$ cat config.mk
export PLATFORM = asap7
export DESIGN_NAME = hazard_controller
export DESIGN_NICKNAME = d
export VERILOG_FILES = /design/src/rtl/hazard_pkg.sv /design/src/rtl/forward_unit.sv /design/src/rtl/hazard_controller.sv
export SDC_FILE = /design/constraint.sdc
export NUM_CORES = 1
export LEC_CHECK = 0
export ABC_CLOCK_PERIOD_IN_PS = 740
export BUFFER_PORTS_ARGS = -buffer_cell BUFx2_ASAP7_75t_R
export CORE_MARGIN = 1.2
export CORE_UTILIZATION = 42
export CORNER = TC
export DETAILED_ROUTE_END_ITERATION = 6
export HOLD_SLACK_MARGIN = 5.0
export PLACE_DENSITY = 0.82
export SYNTH_ARGS = -nofsm -noshare
export SYNTH_HDL_FRONTEND = slang
export SYNTH_HIERARCHICAL = 1
export SYNTH_MINIMUM_KEEP_SIZE = 0
export SYNTH_SLANG_ARGS = --single-unit
$ cat constraint.sdc
# times in ps, capacitances in fF
create_clock -name clk -period 740 [get_ports clk]
set_input_delay 185 -clock clk [delete_from_list [all_inputs] [get_ports clk]]
set_output_delay 185 -clock clk [all_outputs]
set_load 0.5 [all_outputs]
$ cat src/rtl/hazard_pkg.sv
// Purpose: shared types and constants for the RV32I hazard/sequencing unit.
// Latency: n/a (types, constants and a combinational helper only).
// Backpressure: n/a.
package hazard_pkg;

  // E-stage operand source select
  typedef enum logic [1:0] {
    FWD_RF = 2'b00,
    FWD_W  = 2'b01,
    FWD_M  = 2'b10
  } fwd_sel_e;

  // Data-memory sequencing state
  typedef enum logic [1:0] {
    RUN     = 2'b00,
    WAIT    = 2'b01,
    TIMEOUT = 2'b10
  } haz_state_e;

  localparam logic [1:0] RESULT_SRC_LOAD = 2'b01;

  // True when a destination register really produces the named source; x0 never matches
  function automatic logic reg_match(input logic [4:0] rd, input logic [4:0] rs);
    return (rd != 5'd0) && (rd == rs);
  endfunction

endpackage

$ cat src/rtl/forward_unit.sv
// Purpose: pick the freshest in-flight producer of one E-stage source operand.
// Latency: purely combinational, zero cycles.
// Backpressure: none; always produces a select.
module forward_unit
  import hazard_pkg::*;
(
  input  logic [4:0] rs_e,
  input  logic [4:0] rd_m,
  input  logic       reg_write_m,
  input  logic [4:0] rd_w,
  input  logic       reg_write_w,
  output fwd_sel_e   fwd_sel
);

  // M holds the younger result, so it wins over W
  always_comb begin
    fwd_sel = FWD_RF;
    if (reg_write_m && reg_match(rd_m, rs_e)) begin
      fwd_sel = FWD_M;
    end else if (reg_write_w && reg_match(rd_w, rs_e)) begin
      fwd_sel = FWD_W;
    end
  end

endmodule

$ cat src/rtl/hazard_controller.sv
// Purpose: 5-stage pipeline stall/flush/forward control with dmem wait-state sequencing and timeout.
// Latency: all outputs combinational from inputs and current state (zero cycles); state updates on clk.
// Backpressure: a dmem not-ready freezes every stage; HAZARD_PERF_CNT_EN adds event counters.
module hazard_controller
  import hazard_pkg::*;
#(
  parameter int unsigned MAX_WAIT = 255
) (
  input  logic       clk,
  input  logic       rst_n,
  input  logic [4:0] rs1_d,
  input  logic [4:0] rs2_d,
  input  logic [4:0] rs1_e,
  input  logic [4:0] rs2_e,
  input  logic [4:0] rd_e,
  input  logic [1:0] result_src_e,
  input  logic [4:0] rd_m,
  input  logic [4:0] rd_w,
  input  logic       reg_write_m,
  input  logic       reg_write_w,
  input  logic       pc_src_e,
  input  logic       mem_access_m,
  input  logic       dmem_ready,
  output logic       stall_f,
  output logic       stall_d,
  output logic       stall_e,
  output logic       stall_m,
  output logic       stall_w,
  output logic       flush_d,
  output logic       flush_e,
  output logic [1:0] fwd_a_e,
  output logic [1:0] fwd_b_e,
  output logic       mem_timeout
`ifdef HAZARD_PERF_CNT_EN
  ,
  output logic [31:0] perf_load_stall,
  output logic [31:0] perf_flush,
  output logic [31:0] perf_mem_wait
`endif
);

  localparam int WAIT_W = $clog2(MAX_WAIT + 1);

  haz_state_e        state_q, state_d;
  logic [WAIT_W-1:0] wait_cnt_q, wait_cnt_d;
  logic              freeze;
  logic              load_use;
  fwd_sel_e          fwd_a, fwd_b;

  forward_unit u_fwd_a (
    .rs_e        (rs1_e),
    .rd_m        (rd_m),
    .reg_write_m (reg_write_m),
    .rd_w        (rd_w),
    .reg_write_w (reg_write_w),
    .fwd_sel     (fwd_a)
  );

  forward_unit u_fwd_b (
    .rs_e        (rs2_e),
    .rd_m        (rd_m),
    .reg_write_m (reg_write_m),
    .rd_w        (rd_w),
    .reg_write_w (reg_write_w),
    .fwd_sel     (fwd_b)
  );

  // Pipeline registers reset themselves, so forwarding is forced to the regfile during reset
  assign fwd_a_e     = rst_n ? fwd_a : FWD_RF;
  assign fwd_b_e     = rst_n ? fwd_b : FWD_RF;
  assign mem_timeout = rst_n && (state_q == TIMEOUT);

  assign load_use = (result_src_e == RESULT_SRC_LOAD) &&
                    (reg_match(rd_e, rs1_d) || reg_match(rd_e, rs2_d));

  // State and wait-counter register
  always_ff @(posedge clk) begin
    if (!rst_n) begin
      state_q    <= RUN;
      wait_cnt_q <= '0;
    end else begin
      state_q    <= state_d;
      wait_cnt_q <= wait_cnt_d;
    end
  end

  // Next state plus stall/flush decode; freeze beats control flush beats load-use
  always_comb begin
    state_d    = state_q;
    wait_cnt_d = wait_cnt_q;
    freeze     = 1'b0;
    stall_f    = 1'b0;
    stall_d    = 1'b0;
    stall_e    = 1'b0;
    stall_m    = 1'b0;
    stall_w    = 1'b0;
    flush_d    = 1'b0;
    flush_e    = 1'b0;

    case (state_q)
      RUN: begin
        if (mem_access_m && !dmem_ready) begin
          freeze     = 1'b1;
          state_d    = WAIT;
          wait_cnt_d = WAIT_W'(1);
        end
      end
      WAIT: begin
        if (dmem_ready) begin
          // Release cycle: pipeline moves and normal hazard rules apply
          state_d    = RUN;
          wait_cnt_d = '0;
        end else begin
          freeze = 1'b1;
          if (wait_cnt_q == WAIT_W'(MAX_WAIT)) begin
            state_d = TIMEOUT;
          end else begin
            wait_cnt_d = wait_cnt_q + WAIT_W'(1);
          end
        end
      end
      TIMEOUT: begin
        freeze = 1'b1;
      end
      default: begin
        state_d    = RUN;
        wait_cnt_d = '0;
      end
    endcase

    if (freeze) begin
      // A branch resolved in E stays put and flushes once the freeze lifts
      stall_f = 1'b1;
      stall_d = 1'b1;
      stall_e = 1'b1;
      stall_m = 1'b1;
      stall_w = 1'b1;
    end else if (pc_src_e) begin
      // Wrong-path instructions in F/D and D/E are discarded; a load-use stall would be moot
      flush_d = 1'b1;
      flush_e = 1'b1;
    end else if (load_use) begin
      // Hold the consumer in D for one cycle and send a bubble into E
      stall_f = 1'b1;
      stall_d = 1'b1;
      flush_e = 1'b1;
    end

    if (!rst_n) begin
      stall_f = 1'b0;
      stall_d = 1'b0;
      stall_e = 1'b0;
      stall_m = 1'b0;
      stall_w = 1'b0;
      flush_d = 1'b0;
      flush_e = 1'b0;
    end
  end

`ifdef HAZARD_PERF_CNT_EN
  logic [31:0] perf_load_stall_q;
  logic [31:0] perf_flush_q;
  logic [31:0] perf_mem_wait_q;

  // Event counters: stall_e is only raised by a freeze, flush_d only by a taken branch/jump
  always_ff @(posedge clk) begin
    if (!rst_n) begin
      perf_load_stall_q <= '0;
      perf_flush_q      <= '0;
      perf_mem_wait_q   <= '0;
    end else begin
      if (stall_d && !stall_e) perf_load_stall_q <= perf_load_stall_q + 32'd1;
      if (flush_d)             perf_flush_q      <= perf_flush_q + 32'd1;
      if (freeze)              perf_mem_wait_q   <= perf_mem_wait_q + 32'd1;
    end
  end

  assign perf_load_stall = perf_load_stall_q;
  assign perf_flush      = perf_flush_q;
  assign perf_mem_wait   = perf_mem_wait_q;
`endif

endmodule

==> metrics.md, run 1 <==
| Metric | Value |
|---|---|
| LEAKAGE | `19.2 nW` |
| Hold Slack | `62.4 ps` |
| Final critical-path share of the clock period | `0.727` |
| Global Route Usage Sum | `0.0607` |
| Total power | `0.0000523 W` |
| VDD IR-drop max | `0.571 mV` |
| Inst Count DP | `242` |
| Hold Path Class | `register to register` |
| Synthesized flop and latch total | `10` |
| First-pass iteration count of the detailed router | `3` |
| Crit path launch type | `primary input` |
| Clock root cell | `BUFx2` |
| Vias per std cell | `6.10` |
| Register area share after synthesis | `0.159` |
| Largest net degree at the start of global routing | `16` |
| CTS buffer count | `3` |
| Ys flop type | `DFFHQNx1` |
| Share of flip-flops with an asynchronous set or reset | `0` |
| Routed WL | `~390 µm` |
| Reg clk slew, reported paths | `20 ps` |
| Reg2Reg Setup Slack | `490 ps` |
| Max-slew headroom | `0.748` |
| Pins Over Slew Limit | `0` |
| CP Capture Type | `output port` |
| Min Tclk post-route | `538 ps` |
| Starting Density | `0.453` |
| Vias in the first global route | `1,496` |
| Setup Viol. Count Final | `0` |
| Max Cap Viol | `0` |
| Clock Tree Buf Depth | `2` |
| Ratio of cells with drive above 1 in the final layout | `0.575` |
| Cell taking the most area after synthesis | `XNOR2x2` |
| Area contributors post-synth | `XNOR2x2 17%, DFFHQNx1 16%, XNOR2x1 5.7%, AND2x2 5.2%, NAND2x1 3.8%` |
| DRT iter0 DRCs | `36` |
| Max H-tree Level | `1` |
| Post-Syn Instances | `147` |
| WP data arrival | `353 ps` |
| Placer Congestion | `0.537` |
| Detail Route Antenna Nets | `0` |
| DIE AREA | `81.3 µm²` |
| First-pass GRT wire length | `approximately 640 µm` |
| I/O Buffers | `55` |
| I/O pins | `56` |
| Clock skew | `between 2 and 2.5 ps` |
| ANT cells | `0` |
| Site Rows | `23` |
| Total core area | `a little over 40 µm²` |
| F_max | `1860 MHz` |
| Fillers | `between 200 and 250` |
| Die height | `9.02 µm` |
| Post-CTS sizing | `0` |
| Worst-path fanout max | `4` |
| Crit path kind | `primary input to output port` |
| Status | `complete, no violations` |
| Worst Tran Pin Value | `between 80 and 90 ps` |
| Power Density | `2210 nW/µm²` |
| GR Overflow Total | `0` |
| Syn Std Cell Area | `18.4 µm²` |
| Total setup buffers inserted after CTS | `0` |
| Worst-skew pair later-pin latency | `40 ps` |
| Syn_area_per_cell | `0.125 µm²` |
| CTS tree | `done` |
| Synth unique cells | `32` |
| Critical Path RT | `555 ps` |
| Layout Nets | `about 250` |
| Hpwl dp | `approximately 350 µm` |
| Hold buffers post-CTS | `0` |
| Unrepaired setup endpoints after global routing | `no` |
| CTS sink count | `10` |
| Drt wl/cell | `1.58 µm` |
| Die X | `9.02 µm` |
| Final Hold Viols | `0` |
| Post-Layout Cell Count | `246` |
| Layout area overhead | `28.4%` |
| Setup_tns | `0 ps` |
| Total via count in the routed design | `1,500` |
| Synth Warn # | `34` |
| Post-route DRC | `0` |
| Share of the synthesized area in the top cell type | `0.174` |
| Post-Syn Nets | `approximately 190` |
## path summary, 6_finish.rpt
path | end | from | cells after the start
worst max-delay path | fwd_b_e[0] | rd_m[4] | 7
worst min-delay path | wait_cnt_q[7] | wait_cnt_q[7] | 1
worst max register to register | wait_cnt_q[6] | state_q[0] | 4
worst min register to register | wait_cnt_q[7] | wait_cnt_q[7] | 1
## state kept, by name (all words and copies together) (netlist names)
| name | count |
|---|---|
| state_q | 2 |
| wait_cnt_q | 8 |
## worst max-delay path: stages
cell,delay (ps)
BUFx2,22
XNOR2x1,25
AND3x1,26
AND5x2,44
NOR2x2,12
AND2x2,20
BUFx2,18
## logic make-up after synthesis
group / Yosys count / synth area share
AO/OA/AOI/OAI: 28 / 0.200
AND/OR/NAND/NOR: 61 / 0.346
buffers and inverters: 22 / 0.0642
XOR/XNOR: 26 / 0.232
flip-flops: 10 / 0.159
## per-stage QoR
| step | utilization | cell area [µm²] | setup WS [ps] |
|---|---|---|---|
| after global placement | 0.573 | 23.3 | 203 |
| after global routing | 0.582 | 23.6 | 197 |
| after CTS | 0.582 | 23.6 | 202 |
| final | 0.582 | 23.6 | 202 |
| after detailed placement | 0.573 | 23.3 | 202 |
| after floorplan | - | 18.4 | 239 |
## final cells by class
| cell class | count | area [µm²] | area share |
|---|---|---|---|
| multi-input combinational | 115 | 14.3 | 0.605 |
| inverter | 16 | 0.714 | 0.0303 |
| clock buffer | 4 | 0.335 | 0.0142 |
| sequential | 10 | 2.92 | 0.124 |
| tap | 46 | 1.34 | 0.0568 |
| timing repair buffer | 55 | 4.01 | 0.170 |
## routing by layer
layer  global-route usage  up-vias  wire length [µm]
M7                      0        -                 0
M6                      0        0                 0
M5                 0.0340        0                34
M4                 0.0295       39                42
M3                  0.120       94               183
M2                  0.114      743               128
M1                      -      624                 -
## layout by cell type, fill, tap and decap left out, drive strengths merged, types with 6 or more instances in the layout
cell,synthesis,routed
NAND2,8,8
AO21,7,7
OA21,6,6
NOR2,7,7
INV,16,16
AND2,11,11
AND5,7,7
XNOR2,26,26
BUF,6,59
DFFHQN,10,10
OR4,8,8
## report_power, final
group	internal, W	leakage (nW)	total [W]	switching, W
clock	0.00000660	0.341	0.0000123	0.00000567
combinational	0.0000127	16.7	0.0000222	0.00000952
sequential	0.0000167	2.20	0.0000178	0.00000105
## cells in the mapped netlist (3+ instances only)
library cell,count
XNOR2x2,20
NAND2x1,8
OR2x2,4
DFFHQNx1,10
AND4x1,5
OR4x1,6
AND3x1,5
OA31x2,3
OR3x1,3
AND2x2,11
OA211x2,3
XNOR2x1,6
OA21x2,6
BUFx2,4
AND5x1,5
NOR2x1,5
INVx1,15
AO21x1,7
Power figures use the tool's default switching activity.
==> run 2, diff against run 1 <==
- ABC_CLOCK_PERIOD_IN_PS: 740 -> 520
- clock period: 740 -> 520 ps (I/O delays scaled with it)
==> metrics.md, run 2 (synthesis gave the netlist of run 1 again) <==
| Metric | Value |
|---|---|
| VDD IR-drop max | `0.662 mV` |
| ANT cells | `0` |
| Worst-skew pair later-pin latency | `40 ps` |
| Hold Path Class | `register to register` |
| CTS tree | `done` |
| Ratio of cells with drive above 1 in the final layout | `0.575` |
| Pins Over Slew Limit | `0` |
| CTS buffer count | `3` |
| Total via count in the routed design | `approximately 1,500` |
| Hpwl dp | `346 µm` |
| Post-CTS sizing | `0` |
| Commonest non-fill, non-tap cells in the layout | `58 x BUFx2, 20 x XNOR2x2, 15 x INVx1, 11 x AND2x2, 10 x DFFHQNx1` |
| Worst hold stages | `1` |
| Power Density | `between 3000 and 4000 nW/µm²` |
| Worst setup margin | `92.1 ps` |
| Setup Viol. Count Final | `0` |
| Vias per std cell | `6.30` |
| Max FFs per register | `8` |
| Fillers | `around 210` |
| Placer Congestion | `0.536` |
| Layout area overhead | `28.4%` |
| LEAKAGE | `around 19 nW` |
| Post-Place Worst Slack | `91.9 ps` |
| Worst-path fanout max | `4` |
| M2 wire length | `130 µm` |
| M4 routed WL | `40 µm` |
| Site Rows | `23` |
| Setup_tns | `0 ps` |
| I/O pins | `between 50 and 60` |
| CTS sink count | `10` |
| Worst Tran Pin Value | `79.0 ps` |
| Clock skew | `roughly 2.4 ps` |
| Die X | `around 9 µm` |
| Total power | `0.0000746 W` |
| Total core area | `40.6 µm²` |
| First-pass iteration count of the detailed router | `2` |
| DRT iter0 DRCs | `14` |
| Max Cap Viol | `0` |
| Reg clk slew, reported paths | `about 21 ps` |
| Max-slew headroom | `0.753` |
| Global Route Usage Sum | `0.0611` |
| Crit path launch type | `primary input` |
| Total setup buffers inserted after CTS | `0` |
| CP Capture Type | `output port` |
| Max H-tree Level | `1` |
| DR WL M3 | `186 µm` |
| Status | `complete, no violations` |
| WP data arrival | `298 ps` |
| Detail Route Antenna Nets | `0` |
| Hold Slack | `around 63 ps` |
| GR Overflow Total | `0` |
| Clock root cell | `BUFx2` |
| Reg2Reg Depth | `4` |
| Hold buffers post-CTS | `0` |
| First-pass GRT wire length | `644 µm` |
| Final critical-path share of the clock period | `0.823` |
| Final Hold Viols | `0` |
| Reg with most FFs | `wait_cnt_q` |
| Starting Density | `0.453` |
| Drt wl/cell | `between 1.5 and 2 µm` |
| Die height | `9.02 µm` |
| Largest net degree at the start of global routing | `16` |
| Biggest regs | `wait_cnt_q (8), state_q (2)` |
| Crit path kind | `primary input to output port` |
| Critical Path RT | `390 ps` |
| F_max | `2340 MHz` |
| Clock Tree Buf Depth | `2` |
| Unrepaired setup endpoints after global routing | `no` |
| Routed WL | `391 µm` |
| I/O Buffers | `55` |
| Vias in the first global route | `1,500` |
| Layout Nets | `between 200 and 250` |
| Min Tclk post-route | `428 ps` |
| DIE AREA | `~81 µm²` |
| Post-route DRC | `0` |
| Commonest non-fill, non-tap cell in the layout | `BUFx2` |
-- run 2: cell counts in the layout (fill, tap and decap cells not counted) --
Identical to the previous run, type by type.
-- run 2: area by class of cell --
cell class / instances / area, µm² / area share
Multi-Input combinational cell: 115 / 14.3 / 0.605
Inverter: 16 / 0.714 / 0.0303
Clock buffer: 4 / 0.335 / 0.0142
Tap cell: 46 / 1.34 / 0.0568
Sequential cell: 10 / 2.92 / 0.124
Timing Repair Buffer: 55 / 4.01 / 0.170
-- run 2: final timing paths --
check           startpoint             to  slack (ps)
max                rd_m[4]     fwd_b_e[0]          92
min          wait_cnt_q[7]  wait_cnt_q[7]          63
max reg2reg     state_q[0]  wait_cnt_q[6]         270
min reg2reg  wait_cnt_q[7]  wait_cnt_q[7]          63
-- run 2: power by group --
part | internal, W | switching, W
combinational | 0.0000180 | 0.0000136
clock | 0.00000940 | 0.00000821
sequential | 0.0000238 | 0.00000152
total | 0.0000512 | 0.0000234
-- run 2: through the flow --
stage	instance area [µm²]	std cells	utilization
after floorplan	18.4	147	-
after global placement	23.3	242	0.573
after detailed placement	23.3	242	0.573
after CTS	23.6	246	0.582
after global routing	23.6	246	0.582
final	23.6	246	0.582
-- run 2: per-layer routing --
metal / up-vias / GRT usage / share of wire
M1: 623 / - / -
M4: 38 / 0.0274 / 0.10
M3: 96 / 0.126 / 0.48
M2: 792 / 0.112 / 0.33
M7: - / 0 / 0
M5: 0 / 0.0329 / 0.084
M6: 0 / 0 / 0
-- run 2: critical path: stages --
cell	delay, ps
BUFx2	22
XNOR2x1	25
AND3x1	26
AND5x2	44
NOR2x2	12
AND2x2	20
BUFx2	18
==> run 3, diff against run 2 <==
- ABC_CLOCK_PERIOD_IN_PS: 520 -> 367
- PLACE_DENSITY: 0.82 -> 0.84
- clock period: 520 -> 367 ps (I/O delays scaled with it)
==> metrics.md, run 3 (synthesis gave the netlist of run 1 again) <==
| Metric | Value |
|---|---|
| ANT cells | `0` |
| Commonest non-fill, non-tap cells in the layout | `58 x BUFx2, 20 x XNOR2x2, 15 x INVx1, 11 x AND2x2, 10 x DFFHQNx1` |
| Unrepaired setup endpoints after global routing | `no` |
| I/O Buffers | `55` |
| Vias in the first global route | `1,538` |
| DRT iter0 DRCs | `19` |
| Hold Crit Endpoint | `wait_cnt_q[7]` |
| First-pass iteration count of the detailed router | `3` |
| Fillers | `208` |
| First-pass GRT wire length | `657 µm` |
| Reg with most FFs | `wait_cnt_q` |
| Power Internal | `0.0000735 W` |
| Pins Over Slew Limit | `0` |
| Reg-to-Reg End | `wait_cnt_q[6]` |
| Crit path kind | `primary input to output port` |
| CP Capture Type | `output port` |
| Post-layout util | `0.590` |
| Max FFs per register | `8` |
| Vias per std cell | `6.04` |
| Hpwl dp | `364 µm` |
| Final critical-path share of the clock period | `0.961` |
| Placer Congestion | `0.539` |
| Reg clk slew, reported paths | `22 ps` |
| Worst-skew pair later-pin latency | `40 ps` |
| Crit path launch type | `primary input` |
| Clock root cell | `BUFx2` |
| Reg2Reg Depth | `4` |
| Total setup buffers inserted after CTS | `0` |
| Final Hold Viols | `0` |
| Power Density | `4470 nW/µm²` |
| Setup_tns | `0 ps` |
| CTS sink count | `10` |
| Clock Tree Buf Depth | `2` |
| CTS buffer count | `3` |
| Layout area overhead | `30.3%` |
| LEAKAGE | `19.8 nW` |
| Logic gate share of total power | `0.437` |
| GR Overflow Total | `0` |
| Total core area | `~41 µm²` |
| Ratio of cells with drive above 1 in the final layout | `0.583` |
| Max H-tree Level | `1` |
| Status | `complete, no violations` |
| Hold Slack | `approximately 63 ps` |
| Min Tclk post-route | `353 ps` |
| Total power | `0.000107 W` |
| Crit. Startpoint | `rd_m[4]` |
| Worst Tran Pin Value | `56.3 ps` |
| I/O pins | `56` |
| Clock group share of total power | `0.236` |
| Max-slew headroom | `0.824` |
| DIE AREA | `about 80 µm²` |
| M3 Use GR | `0.133` |
| Biggest regs | `wait_cnt_q (8), state_q (2)` |
| Die X | `between 9 and 10 µm` |
| Global Route Usage Sum | `0.0636` |
| Site Rows | `23` |
| Total via count in the routed design | `around 1,500` |
| Reg2Reg Setup Slack | `121 ps` |
| Hold Path Class | `register to register` |
| Inst Count DP | `246` |
| Sequential share of power | `0.327` |
| Critical Path RT | `275 ps` |
| Busiest layer in global routing | `M3` |
| Die height | `9.02 µm` |
| Largest net degree at the start of global routing | `15` |
| CTS tree | `done` |
| M2 usage | `0.113` |
| Detail Route Antenna Nets | `0` |
| Worst hold stages | `1` |
| Commonest non-fill, non-tap cell in the layout | `BUFx2` |
| Max Cap Viol | `0` |
| Worst R2R Start | `wait_cnt_q[0]` |
| VDD IR-drop max | `~1.5 mV` |
| Post-Layout Cell Count | `250` |
| Switching pwr | `0.0000336 W` |
| Hold_sp | `wait_cnt_q[7]` |
| Setup Viol. Count Final | `0` |
| Layout Nets | `249` |
| Starting Density | `0.453` |
| Worst-path fanout max | `4` |
| Routed WL | `between 400 and 500 µm` |
| F_max | `2830 MHz` |
| Clock skew | `2.54 ps` |
| Drt wl/cell | `1.62 µm` |
| M4 usage | `0.0295` |
| Hold buffers post-CTS | `0` |
| Switching Share | `0.314` |
| Post-route DRC | `0` |
| WP data arrival | `261 ps` |
| Post-CTS sizing | `0` |
## run 3: changes by cell type in the layout (fill, tap and decap cells not counted), sizes merged
cell,change
BUF,+4
## run 3: worst max path at each step
stage	to	slack (ps)	depth (start not counted)
finish	fwd_b_e[0]	14	7
global route	fwd_b_e[0]	10	7
CTS	fwd_b_e[0]	15	7
detailed placement	fwd_b_e[0]	15	7
global placement	fwd_b_e[0]	16	7
floorplan	stall_f	53	5
## run 3: power by group through the flow
stage | Sequential, W | Clock [W] | Combinational, W
floorplan | 0.0000360 | 0 | 0.0000307
global placement | 0.0000363 | 0 | 0.0000465
detailed placement | 0.0000363 | 0 | 0.0000468
CTS | 0.0000350 | 0.0000253 | 0.0000469
global route | 0.0000351 | 0.0000264 | 0.0000490
finish | 0.0000350 | 0.0000252 | 0.0000468
## run 3: per-layer routing
metal | wire, µm | up-vias
M3 | 197 | 89
M6 | 0 | 0
M1 | - | 626
M4 | 36 | 38
M7 | 0 | -
M5 | 38 | 0
M2 | 132 | 756
## run 3: per-stage QoR
stage / area [µm²] / setup slack (ps)
6_report: 24.0 / 14.3
5_1_grt: 24.0 / 10.1
4_1_cts: 24.0 / 14.7
3_5_place_dp: 23.6 / 14.7
3_3_place_gp: 23.6 / 16.1
2_1_floorplan: 18.4 / 52.5
## run 3: cell type report
type	instances	area (µm²)	area share
repair buffers	59	4.36	0.182
flip-flops and latches	10	2.92	0.122
well taps	46	1.34	0.0560
multi-input cells	115	14.3	0.596
clock buffers	4	0.335	0.0140
inverters	16	0.714	0.0298
## run 3: critical path, cell delays in order
cell     delay (ps)
BUFx2            22
XNOR2x1          25
AND3x1           27
AND5x2           44
NOR2x2           12
AND2x2           20
BUFx2            18
